==> src/rtl/bmem_line_adapter_pkg.sv <==
// ============================================================================
//  Module      : bmem_line_adapter_pkg
//  Description : Shared types and constants for the bmem line adapter.
//  Revision    : 1.0 - initial release
// ============================================================================
`default_nettype none
`timescale 1ns/1ps

package bmem_line_adapter_pkg;

   localparam int BEAT_W     = 64;
   localparam int BEATS      = 4;
   localparam int LINE_W     = BEAT_W * BEATS;
   localparam int CNT_W      = $clog2(BEATS);
   localparam int LINE_BYTES = LINE_W / 8;

   typedef enum logic [2:0] {
      ST_IDLE     = 3'd0,
      ST_RD_REQ   = 3'd1,
      ST_RD_WAIT  = 3'd2,
      ST_WR_BURST = 3'd3,
      ST_RESP     = 3'd4
   } bmem_state_t;

   typedef enum logic {
      CLIENT_I = 1'b0,
      CLIENT_D = 1'b1
   } client_t;

endpackage

`default_nettype wire

==> src/rtl/bmem_line_adapter_if.sv <==
// ============================================================================
//  Module      : bmem_line_adapter_if
//  Description : bmem pin bundle; master = line adapter, slave = memory.
//  Revision    : 1.0 - initial release
// ============================================================================
`default_nettype none
`timescale 1ns/1ps

interface bmem_line_adapter_if
   import bmem_line_adapter_pkg::*;
#(
   parameter int ADDR_W = 32
);
   logic [ADDR_W-1:0] addr;
   logic              read;
   logic              write;
   logic [BEAT_W-1:0] wdata;
   logic              ready;
   logic [ADDR_W-1:0] raddr;
   logic [BEAT_W-1:0] rdata;
   logic              rvalid;

   modport master (
      output addr, read, write, wdata,
      input  ready, raddr, rdata, rvalid
   );

   modport slave (
      input  addr, read, write, wdata,
      output ready, raddr, rdata, rvalid
   );
endinterface

`default_nettype wire

==> src/rtl/bmem_line_adapter_arbiter.sv <==
// ============================================================================
//  Module      : bmem_rr_arbiter
//  Description : Two-requester round-robin arbiter (I-cache / D-cache).
//  Revision    : 1.0 - initial release
// ============================================================================
`default_nettype none
`timescale 1ns/1ps

module bmem_rr_arbiter
   import bmem_line_adapter_pkg::*;
(
   input  logic    clk,
   input  logic    rst_n,
   input  logic    i_req_i,
   input  logic    d_req_i,
   input  logic    en_i,
   output logic    gnt_vld_o,
   output client_t gnt_o
);

   client_t last_grant_q;
   client_t last_grant_d;

   // On contention favour whichever client was not granted last time
   always_comb begin
      gnt_vld_o    = en_i & (i_req_i | d_req_i);
      gnt_o        = CLIENT_I;
      if (i_req_i && d_req_i) begin
         gnt_o = (last_grant_q == CLIENT_I) ? CLIENT_D : CLIENT_I;
      end else if (d_req_i) begin
         gnt_o = CLIENT_D;
      end
      last_grant_d = gnt_vld_o ? gnt_o : last_grant_q;
   end

   // Remember the most recent grant
   always_ff @(posedge clk or negedge rst_n) begin
      if (!rst_n) begin
         last_grant_q <= CLIENT_I;
      end else begin
         last_grant_q <= last_grant_d;
      end
   end

endmodule

`default_nettype wire

==> src/rtl/bmem_line_adapter.sv <==
// ============================================================================
//  Module      : bmem_line_adapter
//  Description : Arbitrates I/D cache line requests and converts each into a
//                4-beat bmem burst; reassembles read lines and pulses resp.
//  Revision    : 1.0 - initial release
// ============================================================================
`default_nettype none
`timescale 1ns/1ps

module bmem_line_adapter
   import bmem_line_adapter_pkg::*;
#(
   parameter int ADDR_W = 32
)(
   input  logic                clk,
   input  logic                rst_n,
   input  logic [ADDR_W-1:0]   i_addr,
   input  logic                i_read,
   output logic [LINE_W-1:0]   i_rdata,
   output logic                i_resp,
   input  logic [ADDR_W-1:0]   d_addr,
   input  logic                d_read,
   input  logic                d_write,
   input  logic [LINE_W-1:0]   d_wdata,
   output logic [LINE_W-1:0]   d_rdata,
   output logic                d_resp,
   bmem_line_adapter_if.master bmem,
   output logic                err
);

   localparam logic [ADDR_W-1:0] LINE_MASK = ~ADDR_W'(LINE_BYTES - 1);
   localparam logic [CNT_W-1:0]  LAST_BEAT = CNT_W'(BEATS - 1);

   bmem_state_t       state_q, state_d;
   logic [CNT_W-1:0]  cnt_q, cnt_d;
   client_t           client_q, client_d;
   logic [ADDR_W-1:0] addr_q, addr_d;
   logic              wr_q, wr_d;
   logic [LINE_W-1:0] wdata_q, wdata_d;
   logic [LINE_W-1:0] line_q, line_d;
   logic              err_q, err_d;

   logic              gnt_vld;
   client_t           gnt;
   logic              beat_ok;
   logic              last_beat;

   bmem_rr_arbiter u_arb (
      .clk       (clk),
      .rst_n     (rst_n),
      .i_req_i   (i_read),
      .d_req_i   (d_read | d_write),
      .en_i      (state_q == ST_IDLE),
      .gnt_vld_o (gnt_vld),
      .gnt_o     (gnt)
   );

   assign beat_ok   = bmem.rvalid && (bmem.raddr == addr_q);
   assign last_beat = (cnt_q == LAST_BEAT);

   // State register
   always_ff @(posedge clk or negedge rst_n) begin
      if (!rst_n) begin
         state_q <= ST_IDLE;
      end else begin
         state_q <= state_d;
      end
   end

   // Next-state logic
   always_comb begin
      state_d = state_q;
      case (state_q)
         ST_IDLE:     if (gnt_vld) state_d = (gnt == CLIENT_D && d_write) ? ST_WR_BURST : ST_RD_REQ;
         ST_RD_REQ:   if (bmem.ready) state_d = ST_RD_WAIT;
         ST_RD_WAIT:  if (beat_ok && last_beat) state_d = ST_RESP;
         ST_WR_BURST: if (bmem.ready && last_beat) state_d = ST_RESP;
         ST_RESP:     state_d = ST_IDLE;
         default:     state_d = ST_IDLE;
      endcase
   end

   // Output decode: everything is zero unless the state drives it
   always_comb begin
      bmem.addr  = '0;
      bmem.read  = 1'b0;
      bmem.write = 1'b0;
      bmem.wdata = '0;
      i_resp     = 1'b0;
      i_rdata    = '0;
      d_resp     = 1'b0;
      d_rdata    = '0;
      err        = err_q;
      case (state_q)
         ST_RD_REQ: begin
            bmem.read = 1'b1;
            bmem.addr = addr_q;
         end
         ST_WR_BURST: begin
            bmem.write = 1'b1;
            bmem.addr  = addr_q;
            bmem.wdata = wdata_q[int'(cnt_q)*BEAT_W +: BEAT_W];
         end
         ST_RESP: begin
            if (client_q == CLIENT_I) begin
               i_resp  = 1'b1;
               i_rdata = line_q;
            end else begin
               d_resp  = 1'b1;
               d_rdata = wr_q ? '0 : line_q;
            end
         end
         default: ;
      endcase
   end

   // Transaction capture, beat counting, line assembly and error tracking
   always_comb begin
      cnt_d    = cnt_q;
      client_d = client_q;
      addr_d   = addr_q;
      wr_d     = wr_q;
      wdata_d  = wdata_q;
      line_d   = line_q;
      err_d    = err_q;
      case (state_q)
         ST_IDLE: begin
            if (gnt_vld) begin
               client_d = gnt;
               addr_d   = ((gnt == CLIENT_D) ? d_addr : i_addr) & LINE_MASK;
               wr_d     = (gnt == CLIENT_D) && d_write;
               wdata_d  = d_wdata;
               cnt_d    = '0;
               // Simultaneous read+write is served as a writeback but flagged
               if (gnt == CLIENT_D && d_read && d_write) err_d = 1'b1;
            end
         end
         ST_RD_WAIT: begin
            if (beat_ok) begin
               line_d[int'(cnt_q)*BEAT_W +: BEAT_W] = bmem.rdata;
               cnt_d = cnt_q + CNT_W'(1);
            end
         end
         ST_WR_BURST: begin
            if (bmem.ready) cnt_d = cnt_q + CNT_W'(1);
         end
         ST_RESP: cnt_d = '0;
         default: ;
      endcase
      // Any read beat that is not the expected one is a protocol violation
      if (bmem.rvalid && (state_q != ST_RD_WAIT || !beat_ok)) err_d = 1'b1;
   end

   // Datapath registers
   always_ff @(posedge clk or negedge rst_n) begin
      if (!rst_n) begin
         cnt_q    <= '0;
         client_q <= CLIENT_I;
         addr_q   <= '0;
         wr_q     <= 1'b0;
         wdata_q  <= '0;
         line_q   <= '0;
         err_q    <= 1'b0;
      end else begin
         cnt_q    <= cnt_d;
         client_q <= client_d;
         addr_q   <= addr_d;
         wr_q     <= wr_d;
         wdata_q  <= wdata_d;
         line_q   <= line_d;
         err_q    <= err_d;
      end
   end

endmodule

`default_nettype wire
==> src/flat_wrapper.sv <==
// flat-port wrapper written by rule: the top's interface ports become plain ports
module bmem_line_adapter_flat import bmem_line_adapter_pkg::*;
#(
   parameter int ADDR_W = 32
)
  (clk, rst_n, i_addr, i_read, i_rdata, i_resp, d_addr, d_read, d_write, d_wdata, d_rdata, d_resp, err, bmem_addr, bmem_read, bmem_write, bmem_wdata, bmem_ready, bmem_raddr, bmem_rdata, bmem_rvalid);
  bmem_line_adapter_if #(.ADDR_W(ADDR_W)) bmem_i ();
  input  logic clk;
  input  logic rst_n;
  input  logic [ADDR_W-1:0] i_addr;
  input  logic i_read;
  output logic [LINE_W-1:0] i_rdata;
  output logic i_resp;
  input  logic [ADDR_W-1:0] d_addr;
  input  logic d_read;
  input  logic d_write;
  input  logic [LINE_W-1:0] d_wdata;
  output logic [LINE_W-1:0] d_rdata;
  output logic d_resp;
  output logic err;
  output wire logic [$bits(bmem_i.addr)-1:0] bmem_addr;
  output wire logic [$bits(bmem_i.read)-1:0] bmem_read;
  output wire logic [$bits(bmem_i.write)-1:0] bmem_write;
  output wire logic [$bits(bmem_i.wdata)-1:0] bmem_wdata;
  input wire logic [$bits(bmem_i.ready)-1:0] bmem_ready;
  input wire logic [$bits(bmem_i.raddr)-1:0] bmem_raddr;
  input wire logic [$bits(bmem_i.rdata)-1:0] bmem_rdata;
  input wire logic [$bits(bmem_i.rvalid)-1:0] bmem_rvalid;
  assign bmem_addr = bmem_i.addr;
  assign bmem_read = bmem_i.read;
  assign bmem_write = bmem_i.write;
  assign bmem_wdata = bmem_i.wdata;
  assign bmem_i.ready = bmem_ready;
  assign bmem_i.raddr = bmem_raddr;
  assign bmem_i.rdata = bmem_rdata;
  assign bmem_i.rvalid = bmem_rvalid;
  bmem_line_adapter #(.ADDR_W(ADDR_W)) u_core (.clk(clk), .rst_n(rst_n), .i_addr(i_addr), .i_read(i_read), .i_rdata(i_rdata), .i_resp(i_resp), .d_addr(d_addr), .d_read(d_read), .d_write(d_write), .d_wdata(d_wdata), .d_rdata(d_rdata), .d_resp(d_resp), .bmem(bmem_i), .err(err));
endmodule
==> config.mk <==
export PLATFORM = ihp-sg13g2
export DESIGN_NAME = bmem_line_adapter_flat
export DESIGN_NICKNAME = d
export VERILOG_FILES = /design/src/rtl/bmem_line_adapter_pkg.sv /design/src/rtl/bmem_line_adapter_if.sv /design/src/rtl/bmem_line_adapter_arbiter.sv /design/src/rtl/bmem_line_adapter.sv /design/src/flat_wrapper.sv
export SDC_FILE = /design/constraint.sdc
export NUM_CORES = 1
export LEC_CHECK = 0
export BUFFER_PORTS_ARGS = -buffer_cell sg13g2_buf_2
export CAP_MARGIN = 10
export CORE_MARGIN = 35
export CORE_UTILIZATION = 47
export CTS_BUF_LIST = sg13g2_buf_2
export CTS_CLUSTER_SIZE = 8
export DETAILED_ROUTE_END_ITERATION = 16
export GPL_TIMING_DRIVEN = 0
export PLACE_DENSITY = 0.87
export RECOVER_POWER = 100
export SETUP_SLACK_MARGIN = 0.4
export SLEW_MARGIN = 15
export SYNTH_ARGS = -nofsm -noshare
export SYNTH_HDL_FRONTEND = slang
export SYNTH_SLANG_ARGS = --single-unit
==> constraint.sdc <==
create_clock -name clk -period 1.8 [get_ports clk]
set_clock_uncertainty 0.05 [all_clocks]
set_input_delay 0.54 -clock clk [delete_from_list [all_inputs] [get_ports clk]]
set_output_delay 0.54 -clock clk [all_outputs]
set_load 0.005 [all_outputs]
Word level (Yosys, flattened, before mapping). Index checks and enable logic that the tools add are counted.

Register bits after elaboration: 548. Output and inout port bits: 613. Word-level logic and storage cells: 83.

Add/subtract/negate cells: 2. Equal/unequal tests: 13. Shifts and indexed selects: 3. Mux-type cells: 32. Bitwise gates (word level): 3. Reduce and logical (&&, ||, !) cells: 21.

Operators with widths (count): two-way mux 256 bit (5); bitwise mux 256 bit (1); variable shift 64 x 33 -> 256 bit (first input constant) (1); indexed part select 256 x 9 -> 64 bit (1); indexed part select 64 x 33 -> 256 bit (1); two-way mux 32 bit (2); two-way mux 64 bit (1); negation 8 -> 33 bit (1); equality test 32 bit (1); two-way mux 1 bit (13); two-way mux 3 bit (4); one-hot mux 3 bit (4 select lines) (1); logical AND 1 bit (8); two-way mux 2 bit (4); inequality test 2 x 1 -> 1 bit (second input constant) (4); one-hot mux 2 bit (4 select lines) (1); AND reduction 4 bit (2); equality test 3 x 2 -> 1 bit (second input constant) (2); nonzero test 2 bit (3); inequality test 2 bit (second input constant) (2); AND reduction 2 bit (2); nonzero test 4 bit (1); equality test 3 x 1 -> 1 bit (second input constant) (1); equality test 3 bit (second input constant) (1); other kinds (10) (11).

Depth between registers and ports, before layout. Gate-level depths: netlist of the first run.

Word-level depth: 9. Mapped depth: 9. Mapped depth without buffers: 6.

Modules after synthesis. From an unflattened synthesis of the first run, not the netlist that was laid out.

Cell total of the unflattened synthesis: 2122. Area, all modules: 48409.9 um^2.

Modules (own cells, without submodules): bmem_line_adapter (instances 1, cells each 2114, area an instance 48304.7 um^2, sequential area each 26796.9 um^2); bmem_rr_arbiter (instances 1, cells each 8, area an instance 105.2 um^2, sequential area each 49.0 um^2).

Worst setup path before layout of the first run. Ideal clock, no wire load.

Path kind: input-to-reg. Start point: input bmem_raddr[4]. End point: register u_core.line_q[132]. Library setup time: 0.118 ns. Data arrival time: 1.684 ns. Data required time: 1.632 ns. Slack: -0.052 ns. Stages on the path: 9. Cells stage by stage: nor4_2 nand3b_1 nor4_2 nand4_1 buf_4 or3_2 buf_16 buf_16 mux2_1.

Longest elaborated chain between the ends: 3.

Ends and longest elaborated chain: start: declaration (line flat_wrapper.sv:26) `input wire logic [$bits(bmem_i.raddr)-1:0] bmem_raddr;`; equality test 32 bit (line bmem_line_adapter.sv:58) `assign beat_ok = bmem.rvalid && (bmem.raddr == addr_q);`; logical AND 1 bit (line bmem_line_adapter.sv:58); AND reduction 2 bit (no line); end signal: assignment (line bmem_line_adapter.sv:170) `line_q <= line_d;`; end: declaration (line bmem_line_adapter.sv:40) `logic [LINE_W-1:0] line_q, line_d;`.

No other way between the ends. A chain may end at the register's enable or synchronous reset.

Final worst setup path of the first run.
Start point: register u_core.addr_q[5]. End point: register u_core.line_q[184].

Longest elaborated chain between the ends: 3.

Ends and longest elaborated chain: start: declaration (line bmem_line_adapter.sv:37) `logic [ADDR_W-1:0] addr_q, addr_d;`; start signal: assignment (line bmem_line_adapter.sv:167) `addr_q <= addr_d;`; equality test 32 bit (line bmem_line_adapter.sv:58); logical AND 1 bit (line bmem_line_adapter.sv:58); AND reduction 2 bit (no line).

No other way between the ends.

==> impl_metrics.csv, run 1 <==
group,metric,value,unit
drt,wl_metal3,94600,um
pwr,swShare,27.8,%
timing,worst_slew_pin_slew,652,ps
cells_and_area,drive_gt1_share,37.0,%
critical_path,crit_required,2320,ps
hold_path,hold_path_class,"in2reg",
pwr,design_power_total,41.8,mW
clocking,cts_htree_levels,5,
yosys,synth-compound-area-share,1.30,%
cells_and_area,design_area,72500,um2
floorplanning,fp.dieH,390,um
place,dp_hpwl,159000,um
hold_path,min_from,"d_write",
pwr,pwr-share-seq,54.1,%
timing,drv_fanout,1,
global_routing,antenna_found_initial,1,
critical_path,crit_fanout,8,
run,maxCapViolations,0,
drt,drt_wl_total,234000,um
place,place.port_buffers,1020,
global_routing,grt.overflow.total,0,
timing,max_slew_margin,74.0,%
floorplanning,fp-row-count,83,
clocking,clock_latency,710,ps
critical_path,ff2ff_setup_slack,-930,ps
pwr,p_int,30.2,mW
drt,dr.pass1.iters,5,
timing,finalHoldViolations,0,
critical_path,critPathLaunchType,"flop",
yosys,synth_warnings,1,
yosys,ys.flop_type,"dfrbpq_1",
pwr,leakagePower,2630,nW
clocking,cts.clk_slew.worst_paths,60,ps
global_routing,grt_max_degree,17,
drt,drc,0,
global_routing,groute.usage.overall,18.3,%
timing,period_minus_slack,2730,ps
critical_path,rr_endpoint,"u_core.line_q[184]",
clocking,cts_root_buf,"buf_2",
outcome,violations,"max-fanout violations, negative setup slack",
timing,drv_slew,0,
outcome,outcome,"complete, but fails checks",
clocking,cts_made_buffers,176,
cells_and_area,nets,4368,
yosys,synth_comb_area_leader,"multiplexers",
drt,wl_metal4,34500,um
drt,first_iter_violations,3599,
yosys,avgSynthCellArea,23.0,um2
pwr,clockPowerShare,14.2,%
timing,layout_setup_ws,-934,ps
cells_and_area,area_delta_synth_final,50.8,%
timing,finalSetupViolCount,1084,
pwr,powerDensity,577,nW/um2
global_routing,grt_pass1_wl,295000,um
timing,rsz0062_at_grt,"yes",
pwr,ir_drop,8870,uV
yosys,synthCells,2092,
clocking,cts_tree,"done",
floorplanning,start_util,48.0,%
floorplanning,dieWidth,390,um
yosys,syn_area,48100,um2
critical_path,r2r_cells,11,
hold_path,holdPathStages,4,
drt,postRouteAntennaNets,0,
timing,fin_crit_sh,152,%
place,place_congestion,0.664,
drt,num_vias,28900,
floorplanning,io_pins,1036,
critical_path,worstSetupEndpointType,"flop",
drt,viasPerCell,7.21,
yosys,synthSimpleGateAreaFrac,13.3,%
critical_path,critPathArrivalTime,3250,ps
timing,max_freq,0.366,GHz
critical_path,r2r_start,"u_core.addr_q[5]",
floorplanning,core_area,100000,um2
pwr,combPwrFrac,31.7,%
yosys,synth_xor_area_share,0.814,%
cells_and_area,fin_util,72.3,%
yosys,yosysUniqueCellTypes,33,
global_routing,grt_pass1_vias,27200,
drt,metal2Wirelength,103000,um
place,place_inst,3363,
drt,drt-wirelength-per-cell,58.3,um
clocking,clock_sinks,547,
cells_and_area,instances_no_fill,4010,
place,placed_area,61400,um2
critical_path,setup.worst_path.class,"reg2reg",
hold_path,whs_endpoint,"u_core.wr_q",
pwr,switchingPower,11.6,mW
yosys,seq_area_frac_synth,55.7,%
yosys,synthMuxAreaShare,24.4,%
clocking,cts.path.max_buffers,4,
floorplanning,taps,0,
yosys,synth_seq_cells,547,
floorplanning,die_area,152000,um2
[area by class of cell]
type | count | area [um2]
Antenna cell | 1 | 5.44
Buffer | 165 | 4360
Clock buffer | 177 | 1610
Clock inverter | 65 | 374
Fill cell | 3549 | 27800
Inverter | 4 | 21.8
Multi-Input combinational cell | 1375 | 19300
Sequential cell | 547 | 26800
Tie cell | 5 | 36.3
Timing Repair Buffer | 1671 | 20100
[repair_timing]
item                                    4_1_cts  5_1_grt
pin swaps                                    17        2
hold buffers                                346       29
setup buffers                                25        4
endpoints found under the setup margin     1159     1164
resized for setup                           296       90
hold endpoints to repair                    526       25
[cells in the final DEF, fill, tap and decap left out, types with 2 or more instances in the layout]
cell type      Yosys  layout
buf_16            13     105
nand2_1            7       6
nand4_1            8       8
nor2_2             0       2
buf_4              3      38
dfrbpq_1         547     547
mux4_1            64      64
xnor2_1           27      27
nand3b_1           2       2
nor2_1            33      31
and2_1           541     502
buf_2             60    1173
nor4_2             3       3
a221oi_1           2       2
buf_1             71     224
mux2_2             3       3
nand2b_1           3       3
tielo              1       5
a21o_1             2       2
and2_2             0      39
nand3_1            2       2
nor2b_2            0       9
dlygate4sd3_1      0     375
inv_1              4      58
buf_8             18      98
inv_2              0      11
nor4_1             4       4
nor2b_1           95      86
o21ai_1            5       5
mux2_1           510     510
a21oi_1           57      57
[worst max path at each step]
stage / from / end / slack (ps) / cells after the start
after detailed placement: bmem_raddr[3] / u_core.line_q[63] / -1450 / 12
after global routing: u_core.addr_q[5] / u_core.line_q[184] / -1100 / 11
after global placement: rst_n / u_core.line_q[199] / -5800 / 1
after CTS: u_core.state_q[1] / d_rdata[191] / -960 / 12
final: u_core.addr_q[5] / u_core.line_q[184] / -930 / 11
after floorplan: bmem_raddr[20] / u_core.line_q[132] / -30 / 9
[critical path, stage by stage, from the launching register on]
cell and delay, ps:
dfrbpq_1 220, xnor2_1 130, nand4_1 250, nor4_2 280, nand4_1 170, buf_1 160, or3_2 210, buf_16 90
buf_1 380, buf_16 190, buf_1 270, mux2_1 220
[cell usage after synthesis, types with 2 or more instances]
library cell    n  area, um2
mux4_1         64       2440
nand4_1         8       87.1
nand2b_1        3       27.2
xnor2_1        27        392
nand3b_1        2       25.4
a21oi_1        57        517
nor4_1          4       43.5
buf_4           3       43.5
mux2_1        510       9250
nor2_1         33        240
buf_1          71        515
inv_1           4       21.8
mux2_2          3       59.9
buf_2          60        544
a221oi_1        2       29.0
dfrbpq_1      547      26800
nor4_2          3       65.3
nor2b_1        95        862
a21o_1          2       25.4
o21ai_1         5       45.4
buf_8          18        425
and2_1        541       4910
nand3_1         2       18.1
nand2_1         7       50.8
buf_16         13        590
[registers in the layout, summed over array words and instances (netlist names)]
register / cells
u_core.addr_q: 27
u_core.line_q: 256
u_core.state_q: 3
u_core.err: 1
u_core.client_q: 1
u_core.wdata_q: 256
u_core.wr_q: 1
u_core.cnt_q: 2
[stage by stage]
step	hold slack [ps]	worst slack, ps	TNS, ps
global route	19.7	-1100	-863590
global placement	241	-5800	-3059550
detailed placement	246	-1450	-780160
finish	129	-934	-661910
floorplan	234	-34.1	-4260
CTS	0.0858	-963	-682060
[power groups by stage]
stage          logic (mW)  clock network [mW]  registers, mW
6_report             13.3                5.94           22.6
3_5_place_dp         10.9                   0           22.3
4_1_cts              11.9                5.21           22.0
2_1_floorplan        7.32                   0           21.9
5_1_grt              13.7                6.24           22.7
3_3_place_gp         10.1                   0           22.6
[kinds of logic after synthesis]
logic type | count (synthesis)
other cells | 1
mux | 577
flops | 547
buf+inv | 169
xor+xnor | 27
simple gates | 704
compound gates | 67
[metal layers]
metal | part of all wire [%] | track usage (%) | vias to the layer above
Metal1 | - | - | 11400
Metal4 | 15 | 4.86 | 185
Metal2 | 44 | 43.1 | 14300
Metal5 | 0.63 | 0.237 | -
Metal3 | 40 | 27.1 | 3001
Note: power is estimated with default switching activity, not from simulation.
==> run 2: changes to the inputs <==
--- a/config.mk
+++ b/config.mk
@@ -5,7 +5,7 @@
 export SDC_FILE = /design/constraint.sdc
 export NUM_CORES = 1
 export LEC_CHECK = 0
-export BUFFER_PORTS_ARGS = -buffer_cell sg13g2_buf_2
+export BUFFER_PORTS_ARGS = -buffer_cell sg13g2_buf_4
 export CAP_MARGIN = 10
 export CORE_MARGIN = 35
 export CORE_UTILIZATION = 47
@@ -13,6 +13,7 @@
 export CTS_CLUSTER_SIZE = 8
 export DETAILED_ROUTE_END_ITERATION = 16
 export GPL_TIMING_DRIVEN = 0
+export HOLD_SLACK_MARGIN = 0.03
 export PLACE_DENSITY = 0.87
 export RECOVER_POWER = 100
 export SETUP_SLACK_MARGIN = 0.4
==> run 2 against run 1 <==
Net effect:
- the flow still finishes with violations (max-fanout violations, negative setup slack)
- routed wire length increased by 16%
- utilization increased by 11 points
- final area rose by 15%
- die area stayed put
- clock power grew 8.4%
- first-iteration DRC count is 19% higher
- hold slack improved by 58 ps
- critical path type is now reg2out
==> impl_metrics.csv, run 2 (synthesis results as in run 1) <==
group,metric,value,unit
timing,period_minus_slack,2710,ps
drt,drt_wl_total,271000,um
clocking,clock_sinks,547,
clocking,cts.path.max_buffers,4,
place,dp_hpwl,165000,um
timing,drv_fanout,1,
place,place.port_buffers,1020,
cells_and_area,drive_gt1_share,42.6,%
drt,num_vias,30900,
timing,drv_slew,0,
timing,fin_setup_tns,-593850,ps
drt,postRouteAntennaNets,0,
global_routing,groute.usage.overall,19.4,%
drt,drt-wirelength-per-cell,66.3,um
cells_and_area,final_common_cell,"buf_4",
floorplanning,die_area,152000,um2
critical_path,worstSetupEndpointType,"output port",
place,place_congestion,0.680,
timing,layout_setup_ws,-906,ps
clocking,cts.clk_slew.worst_paths,50,ps
critical_path,rr_endpoint,"u_core.line_q[63]",
global_routing,antenna_found_initial,3,
cells_and_area,area_delta_synth_final,73.6,%
outcome,violations,"max-fanout violations, negative setup slack",
global_routing,grt_pass1_wl,311000,um
run,maxCapViolations,0,
clocking,cts_tree,"done",
floorplanning,taps,0,
critical_path,r2r_start,"u_core.addr_q[15]",
cells_and_area,fin_util,83.3,%
drt,viasPerCell,7.56,
critical_path,setup.worst_path.class,"reg2out",
critical_path,r2r_cells,12,
floorplanning,core_area,100000,um2
critical_path,critPathLaunchType,"flop",
outcome,outcome,"complete, but fails checks",
drt,drc,0,
cells_and_area,nets,4427,
timing,finalSetupViolCount,1087,
clocking,cts_root_buf,"buf_2",
floorplanning,fp-row-count,83,
cells_and_area,largest_registers,"u_core.line_q (256), u_core.wdata_q (256), u_core.addr_q (27)",
timing,max_freq,0.370,GHz
cells_and_area,final_cell_mix,"buf_4 (732), dfrbpq_1 (538), mux2_1 (510)",
hold_path,min_from,"bmem_ready",
place,pre_cts_ws,-1420,ps
clocking,cts_htree_levels,5,
floorplanning,fp.dieH,390,um
cells_and_area,fillerInstances,2554,
drt,first_iter_violations,4286,
clocking,cts_made_buffers,177,
critical_path,crit_required,1210,ps
floorplanning,io_pins,1036,
pwr,design_power_total,45.8,mW
critical_path,crit_fanout,8,
pwr,powerDensity,548,nW/um2
floorplanning,dieWidth,390,um
timing,fin_crit_sh,150,%
pwr,ir_drop,18900,uV
critical_path,ff2ff_setup_slack,-760,ps
global_routing,grt_pass1_vias,28000,
timing,max_slew_margin,84.0,%
hold_path,holdPathStages,5,
critical_path,critPathArrivalTime,2120,ps
global_routing,grt.overflow.total,0,
hold_path,hold_path_class,"in2reg",
timing,finalHoldViolations,0,
floorplanning,start_util,48.0,%
global_routing,grt_max_degree,17,
timing,worst_slew_pin_slew,401,ps
drt,dr.pass1.iters,5,
hold_path,whs_endpoint,"u_core.cnt_q[0]",
timing,rsz0062_at_grt,"yes",
pwr,leakagePower,2350,nW
clocking,clock_latency,750,ps
==> run 2: what timing repair did <==
action	4_1_cts	5_1_grt
endpoints found under the setup margin	1149	1155
setup buffers	27	59
hold buffers	375	2
pin swaps	23	10
endpoints found under the hold margin	540	2
resized for setup	357	645
==> run 2: layout make-up <==
cell class | instances | area (um2) | share of cell area (%)
diodes | 7 | 38.1 | 0.0456
plain buffers | 165 | 4760 | 5.70
clock buffers | 177 | 1610 | 1.92
clock inverters | 77 | 435 | 0.521
inverters | 4 | 21.8 | 0.0261
multi-input cells | 1375 | 19700 | 23.6
flip-flops and latches | 547 | 26800 | 32.1
tie cells | 5 | 36.3 | 0.0434
repair buffers | 1729 | 30100 | 36.0
==> run 2: layer usage <==
layer	vias up	wire length (um)	global-route usage, %	share of wire [%]
Metal1	11500	-	-	-
Metal2	15400	116000	45.5	43
Metal4	167	48800	5.69	18
Metal3	3739	104000	28.5	38
Metal5	-	1880	0.111	0.69
==> run 2: how the worst max path moves through the flow <==
stage / from / to / slack, ps / cells after the start
after detailed placement: bmem_raddr[4] / u_core.line_q[55] / -1420 / 12
after floorplan: bmem_raddr[20] / u_core.line_q[132] / -30 / 9
after global placement: rst_n / u_core.line_q[135] / -2560 / 1
final: u_core.state_q[0] / d_rdata[89] / -910 / 12
after global routing: u_core.state_q[0] / d_rdata[74] / -1110 / 12
after CTS: u_core.state_q[1] / d_rdata[194] / -930 / 11
==> run 2: critical path, stage by stage (launching register included) <==
cell	delay, ps
dfrbpq_2	200
buf_8	70
nor2_2	80
and3_1	130
nor2b_2	160
buf_8	120
buf_8	70
buf_16	70
buf_16	90
buf_16	80
buf_16	70
and2_1	130
buf_4	120
==> run 2: stage by stage <==
step                hold WS [ps]  area [um2]  cells
floorplan                    234       50400   2096
global placement             250       65200   3116
detailed placement           251       66900   3357
CTS                         31.4       77900   4013
global route                77.4       83500   4082
finish                       187       83500   4086
==> run 2: report_power, final <==
group | internal, mW | switching [mW] | total (mW)
clock | 2.10 | 4.34 | 6.44
combinational | 9.49 | 7.02 | 16.5
sequential | 20.8 | 2.04 | 22.8
==> run 3: changes to the inputs <==
--- a/config.mk
+++ b/config.mk
@@ -20,4 +20,5 @@
 export SLEW_MARGIN = 15
 export SYNTH_ARGS = -nofsm -noshare
 export SYNTH_HDL_FRONTEND = slang
+export SYNTH_HIERARCHICAL = 1
 export SYNTH_SLANG_ARGS = --single-unit
==> run 3 against run 2 <==
Net effect:
- the flow still finishes with violations (max-fanout violations, negative setup slack)
- sequential cell count grew 1
- critical path depth up 2
- final area rose by 3.1%
- clock power hardly changed
- critical path type is now reg2reg
- largest cell class unchanged
==> impl_metrics.csv, run 3 <==
group,metric,value,unit
yosys,synth_top_area_share,55.5,%
outcome,outcome,"complete, but fails checks",
hold_path,min_from,"bmem_ready",
global_routing,grt_pass1_wl,327000,um
clocking,cts_root_buf,"buf_2",
pwr,p_int,19.3,mW
timing,worst_slew_pin_slew,765,ps
floorplanning,die_area,153000,um2
timing,finalSetupViolCount,1159,
yosys,avgSynthCellArea,22.8,um2
clocking,clock_latency,750,ps
yosys,synthCells,2122,
global_routing,grt_max_degree,17,
timing,max_slew_margin,69.5,%
drt,drt-wirelength-per-cell,66.4,um
pwr,combPwrFrac,6.6,%
clocking,cts.clk_slew.worst_paths,80,ps
floorplanning,core_area,102000,um2
critical_path,crit_required,2360,ps
yosys,ys.flop_type,"dfrbpq_1",
cells_and_area,area_delta_synth_final,77.9,%
yosys,yosysUniqueCellTypes,32,
critical_path,slowest_delay,490,ps
pwr,pwr-share-seq,67.0,%
yosys,synth_seq_cells,548,
place,dp_hpwl,165000,um
global_routing,groute.usage.overall,20.2,%
timing,rsz0062_at_grt,"yes",
timing,drv_fanout,1,
drt,postRouteAntennaNets,0,
critical_path,crit_fanout,8,
critical_path,critPathArrivalTime,3380,ps
pwr,switchingPower,4.98,mW
drt,viasPerCell,7.60,
drt,drc,0,
critical_path,startpoint,"u_core/state_q[0]",
floorplanning,fp-row-count,84,
timing,drv_slew,0,
cells_and_area,fillerInstances,2275,
floorplanning,fp.dieH,391,um
timing,finalHoldViolations,0,
floorplanning,dieWidth,391,um
place,place.port_buffers,1020,
critical_path,critPathLaunchType,"flop",
yosys,synth_area_leader_cell,"dfrbpq_1",
run,maxCapViolations,0,
global_routing,antenna_found_initial,7,
critical_path,setup.worst_path.class,"reg2reg",
critical_path,ff2ff_setup_slack,-1020,ps
clocking,cts.path.max_buffers,4,
timing,max_freq,0.355,GHz
hold_path,hold_path_class,"in2reg",
cells_and_area,largest_registers,"u_core/line_q (256), u_core/wdata_q (256), u_core/addr_q (27)",
pwr,leakagePower,2400,nW
pwr,clockPowerShare,26.5,%
place,pre_cts_ws,-1160,ps
cells_and_area,drive_gt1_share,42.9,%
drt,num_vias,31500,
yosys,ys_top_cells_by_count,"dfrbpq_1 (548), and2_1 (544), mux2_1 (513), nor2b_1 (93), buf_1 (67)",
drt,drt_wl_total,275000,um
yosys,syn_area,48400,um2
yosys,ys_top_cells_by_area,"dfrbpq_1 (55%), mux2_1 (19%), and2_1 (10%), mux4_1 (5.0%), nor2b_1 (1.7%)",
clocking,clock_sinks,548,
global_routing,grt.overflow.total,0,
place,place_congestion,0.678,
timing,holdWs,187,ps
pwr,swShare,20.6,%
pwr,design_power_total,24.2,mW
pwr,ir_drop,4050,uV
yosys,seq_area_frac_synth,55.5,%
timing,period_minus_slack,2820,ps
critical_path,worstSetupEndpointType,"flop",
floorplanning,taps,0,
global_routing,grt_pass1_vias,28800,
critical_path,r2r_start,"u_core/state_q[0]",
clocking,cts_htree_levels,5,
yosys,synth_warnings,5,
clocking,cts_tree,"done",
clocking,cts_made_buffers,176,
cells_and_area,final_common_cell,"buf_4",
critical_path,critPathMostFrequentCell,"buf_1",
timing,layout_setup_ws,-1020,ps
timing,fin_crit_sh,157,%
drt,first_iter_violations,4099,
critical_path,crit_chain,"buf_2 -> buf_8 -> buf_1 -> buf_1 -> or2_1 -> nor4_2 -> nand4_1 -> buf_1 -> nand3b_1 -> buf_2 -> buf_1 -> buf_16 -> buf_1 -> mux2_1",
pwr,powerDensity,281,nW/um2
yosys,yosysMostFrequentCell,"dfrbpq_1",
cells_and_area,nets,4491,
critical_path,crit_path_top_delay_cell,"buf_1",
cells_and_area,final_cell_mix,"buf_4 (608), dfrbpq_1 (547), mux2_1 (513)",
outcome,violations,"max-fanout violations, negative setup slack",
drt,dr.pass1.iters,7,
floorplanning,io_pins,1036,
floorplanning,start_util,47.5,%
-- run 3: metrics by stage --
stage / utilization [%] / TNS (ps) / cells / cell area [um2]
6_report: 84.6 / -759200 / 4138 / 86100
5_1_grt: 84.6 / -951890 / 4138 / 86100
4_1_cts: 82.1 / -663760 / 4101 / 83600
3_5_place_dp: 66.8 / -761370 / 3386 / 68000
3_3_place_gp: 65.1 / -1273610 / 3146 / 66200
2_1_floorplan: - / 0 / 2126 / 51400
-- run 3: layout make-up --
cell class | count | area (um2) | area share [%]
clock inverter | 70 | 405 | 0.470
tie | 5 | 36.3 | 0.0421
buffer | 167 | 5140 | 5.96
antenna | 1 | 5.44 | 0.00632
multi-input combinational | 1396 | 19900 | 23.1
inverter | 10 | 74.4 | 0.0864
timing repair buffer | 1764 | 32100 | 37.3
clock buffer | 177 | 1610 | 1.86
sequential | 548 | 26800 | 31.2
-- run 3: kinds of logic after synthesis --
logic type	Yosys count	share of synthesized area, %
simple gates	731	13.7
mux	577	24.3
flops	548	55.5
buf+inv	177	4.66
compound gates	69	1.33
xor+xnor	19	0.570
other cells	1	0.0150
-- run 3: critical path: cells and delay by family (launching register included) --
family | cells | cell delay (ps)
AND/OR/NAND/NOR | 4 | 540
buffers and inverters | 9 | 1610
multiplexers | 1 | 280
flip-flops | 1 | 180
-- run 3: per-layer routing --
layer,track usage (%),wire [um],part of all wire (%),up-vias
Metal1,-,-,-,11700
Metal2,48.6,121000,44,16000
Metal3,29.8,109000,40,3496
Metal4,4.00,39900,15,241
Metal5,0.711,4410,1.6,-
-- run 3: timing repair --
action / in CTS / in global routing
setup buffers: 90 / 31
hold endpoints to repair: 542 / 2
endpoints found under the setup margin: 1212 / 1248
hold buffers: 378 / 2
pin swaps: 13 / 3
gates resized for setup: 720 / 425
-- run 3: path summary, 6_finish.rpt --
check                                       to  cells after the start
max in group asynchronous    u_core/line_q[64]                      7
setup / recovery            u_core/line_q[141]                     14
hold / removal                 u_core/cnt_q[1]                      6
min in group asynchronous  u_core/wdata_q[110]                      3
setup reg to reg            u_core/line_q[141]                     14
hold reg to reg             u_core/wdata_q[56]                      1
-- run 3: power groups by stage --
stage / sequential (mW) / clock (mW) / combinational [mW]
floorplan: 16.6 / 0 / 0.0637
global placement: 16.7 / 0 / 0.759
detailed placement: 16.6 / 0 / 0.853
CTS: 16.3 / 5.30 / 1.44
global route: 16.2 / 6.70 / 1.62
finish: 16.2 / 6.42 / 1.59
